===== config.mk =====
export PLATFORM = ihp-sg13g2
export DESIGN_NAME = dmem_arbiter
export DESIGN_NICKNAME = d
export VERILOG_FILES = /design/src/rtl/cpu_pkg.sv /design/src/rtl/dmem_rsp_router.sv /design/src/rtl/dmem_arbiter.sv
export SDC_FILE = /design/constraint.sdc
export NUM_CORES = 1
export LEC_CHECK = 0
export BUFFER_PORTS_ARGS = -buffer_cell sg13g2_buf_2
export CORE_ASPECT_RATIO = 0.9
export CORE_MARGIN = 17
export CORE_UTILIZATION = 43
export DETAILED_ROUTE_END_ITERATION = 10
export PLACE_DENSITY = 0.82
export SYNTH_ARGS = -nofsm -noshare
export SYNTH_HDL_FRONTEND = slang
export SYNTH_SLANG_ARGS = --single-unit

===== constraint.sdc =====
create_clock -name clk -period 1.4 [get_ports clk]
set_clock_uncertainty 0.2 [all_clocks]
set_input_delay 0.28 -clock clk [delete_from_list [all_inputs] [get_ports clk]]
set_output_delay 0.28 -clock clk [all_outputs]
set_load 0.01 [all_outputs]

===== src/rtl/cpu_pkg.sv =====
// Shared types for the data-memory path: requester identity and default widths.
package cpu_pkg;

  localparam int DEF_ADDR_W = 32;
  localparam int DEF_DATA_W = 32;
  localparam int WAIT_W     = 4;

  typedef enum logic [1:0] {
    OWN_NONE = 2'd0,
    OWN_CPU  = 2'd1,
    OWN_DBG  = 2'd2
  } owner_t;

endpackage


===== src/rtl/dmem_rsp_router.sv =====
// Tags each issued read with its owner and steers the next-cycle memory data
// to that owner, holding the last response on each port between reads.
module dmem_rsp_router
  import cpu_pkg::*;
#(
  parameter int DATA_W = DEF_DATA_W
) (
  input  logic              clk,
  input  logic              rstn,
  input  owner_t            rd_tag_d,
  input  logic [DATA_W-1:0] mem_rdata,
  output logic [DATA_W-1:0] cpu_rdata,
  output logic              cpu_rvalid,
  output logic [DATA_W-1:0] dbg_rdata,
  output logic              dbg_rvalid
);

  owner_t            rd_tag;
  logic [DATA_W-1:0] cpu_hold;
  logic [DATA_W-1:0] dbg_hold;

  always_ff @(posedge clk or negedge rstn) begin
    if (!rstn) begin
      rd_tag   <= OWN_NONE;
      cpu_hold <= '0;
      dbg_hold <= '0;
    end else begin
      rd_tag <= rd_tag_d;
      if (rd_tag == OWN_CPU) cpu_hold <= mem_rdata;
      if (rd_tag == OWN_DBG) dbg_hold <= mem_rdata;
    end
  end

  // Response is presented straight from the memory in the cycle after issue;
  // the hold register only supplies the value once rvalid has dropped.
  assign cpu_rvalid = (rd_tag == OWN_CPU);
  assign dbg_rvalid = (rd_tag == OWN_DBG);
  assign cpu_rdata  = cpu_rvalid ? mem_rdata : cpu_hold;
  assign dbg_rdata  = dbg_rvalid ? mem_rdata : dbg_hold;

endmodule


===== src/rtl/dmem_arbiter.sv =====
// Single-port data-memory arbiter: CPU has priority, the debug port is forced
// through after MAX_WAIT consecutive denials.
module dmem_arbiter
  import cpu_pkg::*;
#(
  parameter int ADDR_W   = DEF_ADDR_W,
  parameter int DATA_W   = DEF_DATA_W,
  parameter int MAX_WAIT = 4
) (
  input  logic              clk,
  input  logic              rstn,
  input  logic              cpu_req,
  input  logic              cpu_we,
  input  logic [ADDR_W-1:0] cpu_addr,
  input  logic [DATA_W-1:0] cpu_wdata,
  output logic              cpu_stall,
  output logic [DATA_W-1:0] cpu_rdata,
  output logic              cpu_rvalid,
  input  logic              dbg_req,
  input  logic              dbg_we,
  input  logic [ADDR_W-1:0] dbg_addr,
  input  logic [DATA_W-1:0] dbg_wdata,
  output logic              dbg_gnt,
  output logic [DATA_W-1:0] dbg_rdata,
  output logic              dbg_rvalid,
  output logic              mem_we,
  output logic [ADDR_W-1:0] mem_addr,
  output logic [DATA_W-1:0] mem_wdata,
  input  logic [DATA_W-1:0] mem_rdata
);

  localparam logic [WAIT_W-1:0] MAX_WAIT_C = WAIT_W'(MAX_WAIT);
  localparam logic [WAIT_W-1:0] WAIT_SAT   = '1;

  logic [WAIT_W-1:0] wait_cnt;
  logic              force_dbg;
  owner_t            winner;
  owner_t            rd_tag_d;

  assign force_dbg = dbg_req && (wait_cnt >= MAX_WAIT_C);

  always_comb begin
    winner    = OWN_NONE;
    mem_we    = 1'b0;
    mem_addr  = '0;
    mem_wdata = '0;
    if (force_dbg)    winner = OWN_DBG;
    else if (cpu_req) winner = OWN_CPU;
    else if (dbg_req) winner = OWN_DBG;
    case (winner)
      OWN_CPU: begin
        mem_we    = cpu_we;
        mem_addr  = cpu_addr;
        mem_wdata = cpu_wdata;
      end
      OWN_DBG: begin
        mem_we    = dbg_we;
        mem_addr  = dbg_addr;
        mem_wdata = dbg_wdata;
      end
      default: ;
    endcase
  end

  assign cpu_stall = cpu_req && (winner != OWN_CPU);
  assign dbg_gnt   = (winner == OWN_DBG);
  assign rd_tag_d  = (winner != OWN_NONE && !mem_we) ? winner : OWN_NONE;

  // Counts consecutive denied debug cycles; any grant or idle cycle restarts it.
  always_ff @(posedge clk or negedge rstn) begin
    if (!rstn)                   wait_cnt <= '0;
    else if (!dbg_req || dbg_gnt) wait_cnt <= '0;
    else if (wait_cnt != WAIT_SAT) wait_cnt <= wait_cnt + 1'b1;
  end

  dmem_rsp_router #(.DATA_W(DATA_W)) u_rsp (
    .clk        (clk),
    .rstn       (rstn),
    .rd_tag_d   (rd_tag_d),
    .mem_rdata  (mem_rdata),
    .cpu_rdata  (cpu_rdata),
    .cpu_rvalid (cpu_rvalid),
    .dbg_rdata  (dbg_rdata),
    .dbg_rvalid (dbg_rvalid)
  );

endmodule


===== ihp-sg13g2_excerpts/config.mk =====
# Excerpt of ihp-sg13g2/config.mk
# A value set with ?= is a default, which the design's own settings replace.
export DONT_USE_CELLS += \
sg13g2_lgcp_1 \
sg13g2_sighold \
sg13g2_slgcp_1 \
sg13g2_dfrbp_2
export IO_PLACER_V ?= Metal2
export IO_PLACER_H ?= Metal3
export CORE_MARGIN ?= 17.5
export PLACE_DENSITY ?= 0.65
export MIN_ROUTING_LAYER    ?= Metal2
export MAX_ROUTING_LAYER    ?= Metal5

===== ihp-sg13g2_excerpts/tech.lef =====
# Excerpt of ihp-sg13g2/lef/sg13g2_tech.lef
LAYER Metal1
  TYPE ROUTING ;
  DIRECTION HORIZONTAL ;
  PITCH 0.42 ;
  WIDTH 0.16 ;
END Metal1
LAYER Metal2
  TYPE ROUTING ;
  DIRECTION VERTICAL ;
  PITCH 0.48 ;
  WIDTH 0.20 ;
END Metal2
LAYER Metal3
  TYPE ROUTING ;
  DIRECTION HORIZONTAL ;
  PITCH 0.42 ;
  WIDTH 0.20 ;
END Metal3
LAYER Metal4
  TYPE ROUTING ;
  DIRECTION VERTICAL ;
  PITCH 0.48 ;
  WIDTH 0.20 ;
END Metal4
LAYER Metal5
  TYPE ROUTING ;
  DIRECTION HORIZONTAL ;
  PITCH 0.42 ;
  WIDTH 0.20 ;
END Metal5
# Excerpt of ihp-sg13g2/lef/sg13g2_stdcell.lef
SITE CoreSite
  CLASS CORE ;
  SIZE 0.48 BY 3.78 ;
END CoreSite

===== ihp-sg13g2_excerpts/setRC.tcl =====
# Excerpt of ihp-sg13g2/setRC.tcl
# kohm/um and pF/um, for estimates until the routed wires are extracted.
set_layer_rc -layer Metal2 -resistance 2.53519E-03 -capacitance 1.69121E-04
set_layer_rc -layer Metal3 -resistance 1.54329E-03 -capacitance 1.82832E-04
set_layer_rc -layer Metal4 -resistance 6.31424E-04 -capacitance 1.66454E-04
set_layer_rc -layer Metal5 -resistance 6.84051E-04 -capacitance 8.57431E-05
set_wire_rc -signal -resistance 2.07259E-03 -capacitance 1.73072E-04
set_wire_rc -clock -resistance 2.48603E-03 -capacitance 1.44812E-04

===== ihp-sg13g2_excerpts/cells.lib =====
/* Parts of the Liberty data used for synthesis and timing (excerpt, values as in the source). It
   holds, for a selection of cell families, the type with the most instances after synthesis (run
   1). Some cells of the worst setup path after synthesis (run 1) are included. Delay tables are
   given for some arcs of that path, cut to the rows and columns near its slews and loads. Of an
   arc's conditions, only those that set its delay on the path are kept. Further tables are
   examples, with their first few index points only. Everything else is left out. */
/* ihp-sg13g2/lib/sg13g2_stdcell_typ_1p20V_25C.lib */
library (sg13g2_stdcell_typ_1p20V_25C) {
  delay_model : table_lookup;
  capacitive_load_unit (1,pf);
  leakage_power_unit : "1pW";
  time_unit : "1ns";
  voltage_unit : "1V";
  input_threshold_pct_fall : 50;
  input_threshold_pct_rise : 50;
  nom_temperature : 25;
  nom_voltage : 1.2;
  output_threshold_pct_fall : 50;
  output_threshold_pct_rise : 50;
  slew_lower_threshold_pct_fall : 20;
  slew_lower_threshold_pct_rise : 20;
  slew_upper_threshold_pct_fall : 80;
  slew_upper_threshold_pct_rise : 80;
  operating_conditions (sg13g2_stdcell_typ_1p20V_25C) {
    process : 1;
    temperature : 25;
    voltage : 1.2;
  }
  lu_table_template (TIMING_DELAY_7x7ds1) {
    variable_1 : input_net_transition;
    variable_2 : total_output_net_capacitance;
  }
  power_lut_template (passive_POWER_7x1ds1) {
    variable_1 : input_transition_time;
  }
  cell (sg13g2_a21o_1) {
    area : 12.7008;
    cell_leakage_power : 158.296;
    pin (X) {
      direction : "output";
      function : "((A1*A2)+B1)";
      timing () {
        related_pin : "A2";
        timing_sense : positive_unate;
        timing_type : combinational;
        when : "!B1";
        cell_fall (TIMING_DELAY_7x7ds1) {
          index_1 ("0.0186, 0.0966, 0.174");
          index_2 ("0.001, 0.0234");
          values ( \
            "0.100553, 0.165033", \
            "0.131804, 0.196942", \
            "0.153553, 0.220067" \
          );
        }
      }
    }
    pin (A1) {
      direction : "input";
      capacitance : 0.00271758;
      rise_capacitance : 0.00270998;
      fall_capacitance : 0.00272519;
    }
    pin (A2) {
      direction : "input";
      capacitance : 0.00280734;
      rise_capacitance : 0.00285139;
      fall_capacitance : 0.00276328;
    }
    pin (B1) {
      direction : "input";
      capacitance : 0.00263163;
      rise_capacitance : 0.00269596;
      fall_capacitance : 0.00256731;
    }
  }
  cell (sg13g2_and3_1) {
    area : 12.7008;
    cell_leakage_power : 146.662;
    pin (X) {
      direction : "output";
      function : "(A*B*C)";
    }
    pin (A) {
      direction : "input";
      capacitance : 0.00253572;
      rise_capacitance : 0.0025286;
      fall_capacitance : 0.00254283;
    }
    pin (B) {
      direction : "input";
      capacitance : 0.00251441;
      rise_capacitance : 0.00255653;
      fall_capacitance : 0.00247229;
    }
    pin (C) {
      direction : "input";
      capacitance : 0.00252248;
      rise_capacitance : 0.00257661;
      fall_capacitance : 0.00246835;
    }
  }
  cell (sg13g2_buf_2) {
    area : 9.072;
    cell_leakage_power : 181.545;
    pin (X) {
      direction : "output";
      function : "A";
    }
    pin (A) {
      direction : "input";
      capacitance : 0.00261926;
      rise_capacitance : 0.002663;
      fall_capacitance : 0.00257552;
    }
  }
  cell (sg13g2_buf_4) {
    area : 14.5152;
    pin (X) {
      direction : "output";
      function : "A";
      timing () {
        related_pin : "A";
        timing_sense : positive_unate;
        timing_type : combinational;
        cell_fall (TIMING_DELAY_7x7ds1) {
          index_1 ("0.0186, 0.0966");
          index_2 ("0.001, 0.0936");
          values ( \
            "0.0624446, 0.126646", \
            "0.0998451, 0.165055" \
          );
        }
      }
    }
    pin (A) {
      direction : "input";
      capacitance : 0.00370215;
      rise_capacitance : 0.0038592;
      fall_capacitance : 0.00354511;
    }
  }
  cell (sg13g2_buf_8) {
    area : 23.5872;
    pin (X) {
      direction : "output";
      function : "A";
      timing () {
        related_pin : "A";
        timing_sense : positive_unate;
        timing_type : combinational;
        cell_fall (TIMING_DELAY_7x7ds1) {
          index_1 ("0.0186, 0.0966");
          index_2 ("0.001, 0.1872");
          values ( \
            "0.0630408, 0.128584", \
            "0.100198, 0.166951" \
          );
        }
      }
    }
    pin (A) {
      direction : "input";
      capacitance : 0.00856578;
      rise_capacitance : 0.00870885;
      fall_capacitance : 0.00842272;
    }
  }
  cell (sg13g2_dfrbpq_1) {
    area : 48.9888;
    cell_leakage_power : 510.516;
    pin (Q) {
      direction : "output";
      function : "IQ";
    }
    pin (CLK) {
      direction : "input";
      capacitance : 0.00276968;
      rise_capacitance : 0.00296935;
      fall_capacitance : 0.00253673;
      internal_power () {
        rise_power (passive_POWER_7x1ds1) {
          index_1 ("0.0186, 0.0966, 0.174");
          values ( \
            "0.0110468, 0.0106605, 0.0106869" \
          );
        }
      }
    }
    pin (D) {
      direction : "input";
      capacitance : 0.00141962;
      rise_capacitance : 0.00140953;
      fall_capacitance : 0.00142972;
    }
    pin (RESET_B) {
      direction : "input";
      capacitance : 0.00508666;
      rise_capacitance : 0.00509659;
      fall_capacitance : 0.00507838;
    }
    ff (IQ,IQN) {
      clear : "RESET_B'";
      clocked_on : "CLK";
      next_state : "D";
    }
  }
  cell (sg13g2_mux2_1) {
    area : 18.144;
    cell_leakage_power : 246.339;
    pin (X) {
      direction : "output";
      function : "(!S*A0)+(S*A1)";
    }
    pin (A0) {
      direction : "input";
      capacitance : 0.00278055;
      rise_capacitance : 0.00282301;
      fall_capacitance : 0.00273808;
    }
    pin (A1) {
      direction : "input";
      capacitance : 0.00288461;
      rise_capacitance : 0.0029269;
      fall_capacitance : 0.00284232;
    }
    pin (S) {
      direction : "input";
      capacitance : 0.00505031;
      rise_capacitance : 0.00509659;
      fall_capacitance : 0.00500403;
    }
  }
  cell (sg13g2_nor2b_2) {
    area : 12.7008;
    pin (Y) {
      direction : "output";
      function : "!(A+!B_N)";
      timing () {
        related_pin : "A";
        timing_sense : negative_unate;
        timing_type : combinational;
        cell_fall (TIMING_DELAY_7x7ds1) {
          index_1 ("0.0186, 0.0966");
          index_2 ("0.001, 0.0468");
          values ( \
            "0.0200522, 0.0762119", \
            "0.0392955, 0.122412" \
          );
        }
      }
      timing () {
        related_pin : "B_N";
        timing_sense : positive_unate;
        timing_type : combinational;
        cell_rise (TIMING_DELAY_7x7ds1) {
          index_1 ("0.0186, 0.0966");
          index_2 ("0.001, 0.0468");
          values ( \
            "0.0785573, 0.213982", \
            "0.116584, 0.252127" \
          );
        }
      }
    }
    pin (A) {
      direction : "input";
      capacitance : 0.00567165;
      rise_capacitance : 0.00582798;
      fall_capacitance : 0.00551533;
    }
    pin (B_N) {
      direction : "input";
      capacitance : 0.00268047;
      rise_capacitance : 0.00272502;
      fall_capacitance : 0.00263592;
    }
  }
}

# The excerpt's cells in the synthesized netlist (run 1)
[synth_cells_by_type] cell_type="dfrbpq_1" count=69 area_um2=3380.2
[synth_cells_by_type] cell_type="and3_1" count=66 area_um2=838.3
[synth_cells_by_type] cell_type="a21o_1" count=65 area_um2=825.6
[synth_cells_by_type] cell_type="mux2_1" count=64 area_um2=1161.2
[synth_cells_by_type] cell_type="buf_2" count=13 area_um2=117.9
[synth_cells_by_type] cell_type="buf_8" count=5 area_um2=117.9
[synth_cells_by_type] cell_type="nor2b_2" count=2 area_um2=25.4
[synth_cells_by_type] cell_type="buf_4" count=1 area_um2=14.5
[synth_cells_by_type] cell_type="types not in the excerpt (8)" count=25 area_um2=197.8
[synth_cells_by_type] cell_type="all cells" count=310 area_um2=6678.8

# Cell delays on the worst setup path before layout (run 1)
# Ideal clock, no wire load.
[synth_launch] path_type="input to output" port_arrival_ns=0.2800
[synth_path_arcs] cell_type="buf_8" arc="A -> X" edge_in_out="rise -> rise" input_slew_ns=0.0000 output_load_pF=0.0123 arc_delay_ns=0.0512 t_out_ns=0.3312
[synth_path_arcs] cell_type="nor2b_2" arc="B_N -> Y" edge_in_out="rise -> rise" input_slew_ns=0.0189 output_load_pF=0.0115 arc_delay_ns=0.1097 t_out_ns=0.4409
[synth_path_arcs] cell_type="nor2b_2" arc="A -> Y" edge_in_out="rise -> fall" input_slew_ns=0.0686 output_load_pF=0.0036 arc_delay_ns=0.0365 t_out_ns=0.4774
[synth_path_arcs] cell_type="buf_4" arc="A -> X" edge_in_out="fall -> fall" input_slew_ns=0.0231 output_load_pF=0.0162 arc_delay_ns=0.0751 t_out_ns=0.5525
[synth_path_arcs] cell_type="buf_8" arc="A -> X" edge_in_out="fall -> fall" input_slew_ns=0.0276 output_load_pF=0.0446 arc_delay_ns=0.0827 t_out_ns=0.6352
[synth_path_arcs] cell_type="buf_8" arc="A -> X" edge_in_out="fall -> fall" input_slew_ns=0.0324 output_load_pF=0.0276 arc_delay_ns=0.0790 t_out_ns=0.7142
[synth_path_arcs] cell_type="a21o_1" arc="A2 -> X" edge_in_out="fall -> fall" input_slew_ns=0.0263 output_load_pF=0.0100 arc_delay_ns=0.1296 t_out_ns=0.8438
[synth_capture] arrival_time_ns=0.8438 required_ns=0.9200 slack_ns=0.0762

==> impl_metrics.json, run 1 <==
{
  "grt_use_total_pct": 12.9,
  "arrival_ns": 1.12,
  "core-area_um2": 14900,
  "diodes": 0,
  "grt_pass1_wl_um": 35300,
  "critPathCaptureType": "primary output",
  "rows": 30,
  "dp.cells": 653,
  "instances_no_fill": 781,
  "die_width_um": 165,
  "drive_above_1_share_pct": 49.4,
  "p_int_w": 0.00493,
  "slew_viol_final": 0,
  "power.share.switching_pct": 22.1,
  "path_max_fanout": 8,
  "fin_crit_ns": 1.60,
  "setup_viol": 131,
  "clk_path_buf_depth": 2,
  "cp_data_required_time_ns": 0.92,
  "hold_viol": 0,
  "numCtsBuffers": 17,
  "finalCritPeriodShare_pct": 114,
  "antenna_found_initial": 0,
  "initial_utilization_pct": 44.9,
  "area_growth_pct": 83.3,
  "io_pins": 299,
  "hold_ws_ns": 0.0194,
  "clockPowerShare_pct": 23.4,
  "power_frac_comb_pct": 26.7,
  "status": "finished with violations",
  "yosysUniqueCellTypes": 16,
  "nets": 938,
  "num_vias": 4423,
  "timing.final.ws_setup_ns": -0.200,
  "clkSinkCount": 69,
  "syn_inst": 310,
  "switching_power_w": 0.00140,
  "tap_cells": 0,
  "die-area_um2": 25200,
  "drt_pre_antenna_iters": 6,
  "drv_cap": 0,
  "synth-seq-cells": 69,
  "port_buffers": 298,
  "vias_per_cell": 5.66,
  "tightest_slew_ns": 0.248,
  "cts-root-buf": "buf_4",
  "drv_fanout": 1,
  "syn_area_per_cell_um2": 21.5,
  "drt_iter0_markers": 340,
  "grt_pass1_vias": 4442,
  "clk_pin_slew_ns": 0.03,
  "synth_nets": 476,
  "hpwl_um": 18600,
  "wirelength_um": 27000,
  "grt_max_degree": 17,
  "slew-limit-headroom_pct": 90.1,
  "critPathLaunchType": "register",
  "gp_congestion": 0.690,
  "dieHeight_um": 152,
  "hold_class": "in2reg",
  "synth_area_um2": 6680,
  "cellPowerDensity_nw_per_um2": 517,
  "max_freq_ghz": 0.625,
  "ant_nets": 0,
  "routedWlPerCell_um": 34.5,
  "rsz0062_at_grt": "yes",
  "worstSetupPathType": "reg2out",
  "finalPower_w": 0.00633,
  "cts_max_level": 4,
  "gr-total-overflow": 0,
  "ir_worst_vdd_mv": 13.9,
  "seqPwrFrac_pct": 50.0,
  "cts_tree": "done",
  "p_leak_nw": 316,
  "clkLatencyLatePin_ns": 0.32,
  "yosysSeqAreaShare_pct": 50.6,
  "drcViolationCount": 0,
  "yosysWarningCount": 1,
  "violations": "max-fanout violations, negative setup slack"
}
==> synthesized netlist by cell type <==
| cell type | count | share of area [%] |
|---|---|---|
| xnor2_1 | 1 | 0.22 |
| and4_1 | 1 | 0.22 |
| and3_1 | 66 | 13 |
| buf_1 | 12 | 1.3 |
| nand2b_1 | 2 | 0.27 |
| buf_8 | 5 | 1.8 |
| dfrbpq_1 | 69 | 51 |
| inv_1 | 2 | 0.16 |
| nor2b_2 | 2 | 0.38 |
| buf_4 | 1 | 0.22 |
| nand2_1 | 3 | 0.33 |
| buf_2 | 13 | 1.8 |
| nor2_1 | 3 | 0.33 |
| nor2b_1 | 1 | 0.14 |
| mux2_1 | 64 | 17 |
| a21o_1 | 65 | 12 |
==> path summary, 6_finish.rpt <==
check | start | to | slack, ns | cells past startpoint
max in group asynchronous | rstn | wait_cnt[0] | 0.65 | 3
worst min-delay path | dbg_req | wait_cnt[2] | 0.02 | 3
worst max-delay path | u_rsp.rd_tag[1] | cpu_rdata[10] | -0.20 | 5
worst max register to register | u_rsp.rd_tag[1] | u_rsp.cpu_hold[7] | 0.01 | 6
min in group asynchronous | rstn | u_rsp.dbg_hold[1] | 0.14 | 2
worst min register to register | wait_cnt[0] | wait_cnt[0] | 0.08 | 1
==> power groups by stage <==
stage | registers (W) | logic (W) | clock network [W]
6_report | 0.00316 | 0.00169 | 0.00148
5_1_grt | 0.00318 | 0.00179 | 0.00159
4_1_cts | 0.00314 | 0.00151 | 0.00145
3_5_place_dp | 0.00316 | 0.00121 | 0
3_3_place_gp | 0.00315 | 0.00119 | 0
2_1_floorplan | 0.00314 | 0.000538 | 0
==> worst max-delay path: stages (launching register included) <==
cell and delay, ns:
dfrbpq_1 0.17, nand2b_1 0.10, buf_8 0.13, buf_8 0.09
mux2_1 0.18, buf_2 0.12
==> registers in the layout, indices dropped and copies added (netlist names) <==
register	flops
u_rsp.cpu_hold	32
u_rsp.dbg_hold	32
wait_cnt	3
u_rsp.rd_tag	2
==> final cells by class <==
type | count | area, um^2
repair buffers | 474 | 5430
flip-flops and latches | 69 | 3380
multi-input cells | 208 | 2960
fillers | 475 | 2620
clock buffers | 17 | 392
clock inverters | 11 | 59.9
inverters | 2 | 21.8
==> cell families (layout without fill, tap and decap cells) <==
| kind of cell | count (synthesis) | count (layout) | share of synthesized area, % |
|---|---|---|---|
| AND/OR/NAND/NOR | 78 | 78 | 14.2 |
| flip-flops | 69 | 69 | 50.6 |
| AO/OA/AOI/OAI | 65 | 65 | 12.4 |
| multiplexers | 64 | 64 | 17.4 |
| buffers and inverters | 33 | 504 | 5.22 |
| XOR/XNOR | 1 | 1 | 0.217 |
==> routing by layer <==
metal | wire, um | global-route usage [%] | share of wire (%) | vias up
Metal2 | 13000 | 30.8 | 48 | 2082
Metal3 | 12300 | 21.4 | 45 | 227
Metal4 | 1710 | 0.0877 | 6.3 | 0
Metal5 | 0 | 0 | 0 | -
Metal1 | - | - | - | 2114
==> cells in the final DEF, fill, tap and decap left out <==
cell type / instances
mux2_2: 3
mux2_1: 61
inv_4: 2
buf_2: 305
buf_16: 19
nand2_2: 1
dfrbpq_1: 68
nor2b_1: 1
nor2_1: 3
nand2b_1: 2
buf_1: 97
dlygate4sd2_1: 8
nor2b_2: 2
xnor2_1: 1
inv_1: 11
nand2_1: 2
dlygate4sd3_1: 9
dfrbpq_2: 1
and3_1: 66
a21o_1: 65
and4_1: 1
buf_4: 3
buf_8: 50
==> metrics by stage <==
stage	TNS, ns	setup slack, ns	utilization, %	cell area, um^2
floorplan	0	0.0762	-	6680
global placement	-1.27	-0.0369	66.3	9840
detailed placement	-2.38	-0.0730	66.3	9840
CTS	-20.08	-0.191	78.8	11700
global route	-30.91	-0.271	82.4	12200
finish	-20.53	-0.200	82.4	12200
==> timing repair <==
item                                    4_1_cts  5_1_grt
pin swaps                                    62       29
resized for setup                            73       42
gates cloned                                  0        0
endpoints found under the hold margin        19        0
endpoints found under the setup margin      132      136
hold buffers                                 19        0
setup buffers                                51       32
(Power assumes the default switching activity.)
==> inputs of run 2 (changes only) <==
--- a/config.mk
+++ b/config.mk
@@ -11,6 +11,7 @@
 export CORE_UTILIZATION = 43
 export DETAILED_ROUTE_END_ITERATION = 10
 export PLACE_DENSITY = 0.82
+export SETUP_SLACK_MARGIN = 0.2
 export SYNTH_ARGS = -nofsm -noshare
 export SYNTH_HDL_FRONTEND = slang
 export SYNTH_SLANG_ARGS = --single-unit
==> impl_metrics.json, run 2 (same netlist as run 1, synthesis figures left out) <==
{
  "status": "finished with violations",
  "vias_per_cell": 5.51,
  "rows": 30,
  "gr-total-overflow": 0,
  "final_util_pct": 79.6,
  "clkLatencyLatePin_ns": 0.33,
  "rsz0062_at_grt": "yes",
  "core-area_um2": 14900,
  "port_buffers": 298,
  "clk_pin_slew_ns": 0.03,
  "dieHeight_um": 152,
  "timing.final.ws_setup_ns": -0.228,
  "fillCellCount": 556,
  "diodes": 0,
  "wirelength_um": 25100,
  "cp_data_required_time_ns": 0.92,
  "drv_fanout": 1,
  "worstSetupPathType": "reg2out",
  "layout_common_cells": "buf_2 (309), buf_1 (102), dfrbpq_1 (68), and3_1 (66), a21o_1 (65)",
  "p_leak_nw": 323,
  "hold_class": "in2reg",
  "instances_no_fill": 768,
  "tightest_slew_ns": 0.243,
  "antenna_found_initial": 0,
  "grt_max_degree": 17,
  "slew_viol_final": 0,
  "fin_crit_ns": 1.63,
  "grt_pass1_wl_um": 33300,
  "crit_chain": "nand2_2 -> buf_2 -> buf_1 -> and3_1 -> a21o_1 -> buf_2",
  "layout_commonest_cell": "buf_2",
  "clk_path_buf_depth": 2,
  "numCtsBuffers": 17,
  "clkSinkCount": 69,
  "area_growth_pct": 77.0,
  "gp_congestion": 0.671,
  "critPathLaunchType": "register",
  "drt_pre_antenna_iters": 4,
  "finalCritPeriodShare_pct": 116,
  "largestRegisters": "u_rsp.cpu_hold (32), u_rsp.dbg_hold (32), wait_cnt (3)",
  "cts_tree": "done",
  "die-area_um2": 25200,
  "path_max_fanout": 4,
  "drive_above_1_share_pct": 49.3,
  "slew-limit-headroom_pct": 90.3,
  "die_width_um": 165,
  "crit_family": "buffers and inverters",
  "cellPowerDensity_nw_per_um2": 524,
  "drcViolationCount": 0,
  "drv_cap": 0,
  "grt_use_total_pct": 11.9,
  "num_vias": 4228,
  "tns_ns": -22.06,
  "setup_viol": 131,
  "finalPower_w": 0.00619,
  "routedWlPerCell_um": 32.7,
  "cpMostUsedCell": "buf_2",
  "tap_cells": 0,
  "cp_num_buf_inv": 3,
  "ant_nets": 0,
  "initial_utilization_pct": 44.9,
  "cts_hold_buffers": 3,
  "nets": 925,
  "critPathCaptureType": "primary output",
  "dp.cells": 651,
  "ir_worst_vdd_mv": 6.67,
  "cpPeakStageDelay_ns": 0.20,
  "max_freq_ghz": 0.614,
  "io_pins": 299,
  "hold_ws_ns": -0.0290,
  "drt_iter0_markers": 283,
  "arrival_ns": 1.15,
  "cp_slowest_cell": "dfrbpq_2",
  "hpwl_um": 18600,
  "violations": "negative hold slack, max-fanout violations, negative setup slack",
  "hold_viol": 7,
  "grt_pass1_vias": 4248,
  "cts-root-buf": "buf_4",
  "cts_max_level": 4
}
==> run 2: cell types whose count changed in the layout (fill, tap and decap cells not counted) <==
| cell | before | now |
|---|---|---|
| buf_1 | 97 | 102 |
| buf_16 | 19 | 16 |
| buf_2 | 305 | 309 |
| buf_4 | 3 | 5 |
| buf_8 | 50 | 43 |
| dlygate4sd2_1 | 8 | 0 |
| dlygate4sd3_1 | 9 | 3 |
| mux2_1 | 61 | 64 |
| mux2_2 | 3 | 0 |
==> run 2: cell type report <==
class	instances	area, um^2	area share (%)
repair buffers	461	5010	42.4
clock inverters	11	59.9	0.506
inverters	2	21.8	0.184
clock buffers	17	392	3.31
multi-input cells	208	2950	25.0
flip-flops and latches	69	3380	28.6
==> run 2: metal layers <==
metal / wire [um] / share of wire (%) / global-route usage, % / up-vias
Metal5: 18 / 0.072 / 0 / -
Metal4: 824 / 3.3 / 0.0351 / 2
Metal3: 11000 / 44 / 19.0 / 136
Metal2: 13300 / 53 / 29.7 / 2009
Metal1: - / - / - / 2081
==> run 2: path summary, 6_finish.rpt <==
check / startpoint / endpoint / slack [ns] / cells past startpoint
worst max-delay path: wait_cnt[2] / mem_addr[7] / -0.23 / 6
worst min-delay path: mem_rdata[25] / u_rsp.dbg_hold[25] / -0.03 / 2
worst max register to register: u_rsp.rd_tag[1] / u_rsp.dbg_hold[0] / 0.23 / 7
worst min register to register: wait_cnt[0] / wait_cnt[0] / 0.08 / 1
max in group asynchronous: rstn / u_rsp.dbg_hold[11] / 0.22 / 4
min in group asynchronous: rstn / u_rsp.cpu_hold[29] / 0.37 / 2
==> run 2: power by group <==
group / internal (W) / switching (W) / total, W
Sequential: 0.00307 / 0.0000735 / 0.00315
Clock: 0.000884 / 0.000597 / 0.00148
Combinational: 0.000891 / 0.000674 / 0.00157
Total: 0.00485 / 0.00134 / 0.00619
==> run 2: repair_timing <==
item | CTS | global route
setup endpoints to repair | 133 | 133
hold endpoints to repair | 25 | 8
resized for setup | 46 | 32
pin swaps | 1 | 15
setup buffers | 42 | 44
cloned | 0 | 0
==> run 2: stage by stage <==
step,instance area (um^2),worst slack [ns]
6_report,11800,-0.228
4_1_cts,11100,-0.200
3_5_place_dp,9820,-0.0673
2_1_floorplan,6800,0.0913
5_1_grt,11800,-0.331
3_3_place_gp,9820,-0.0504
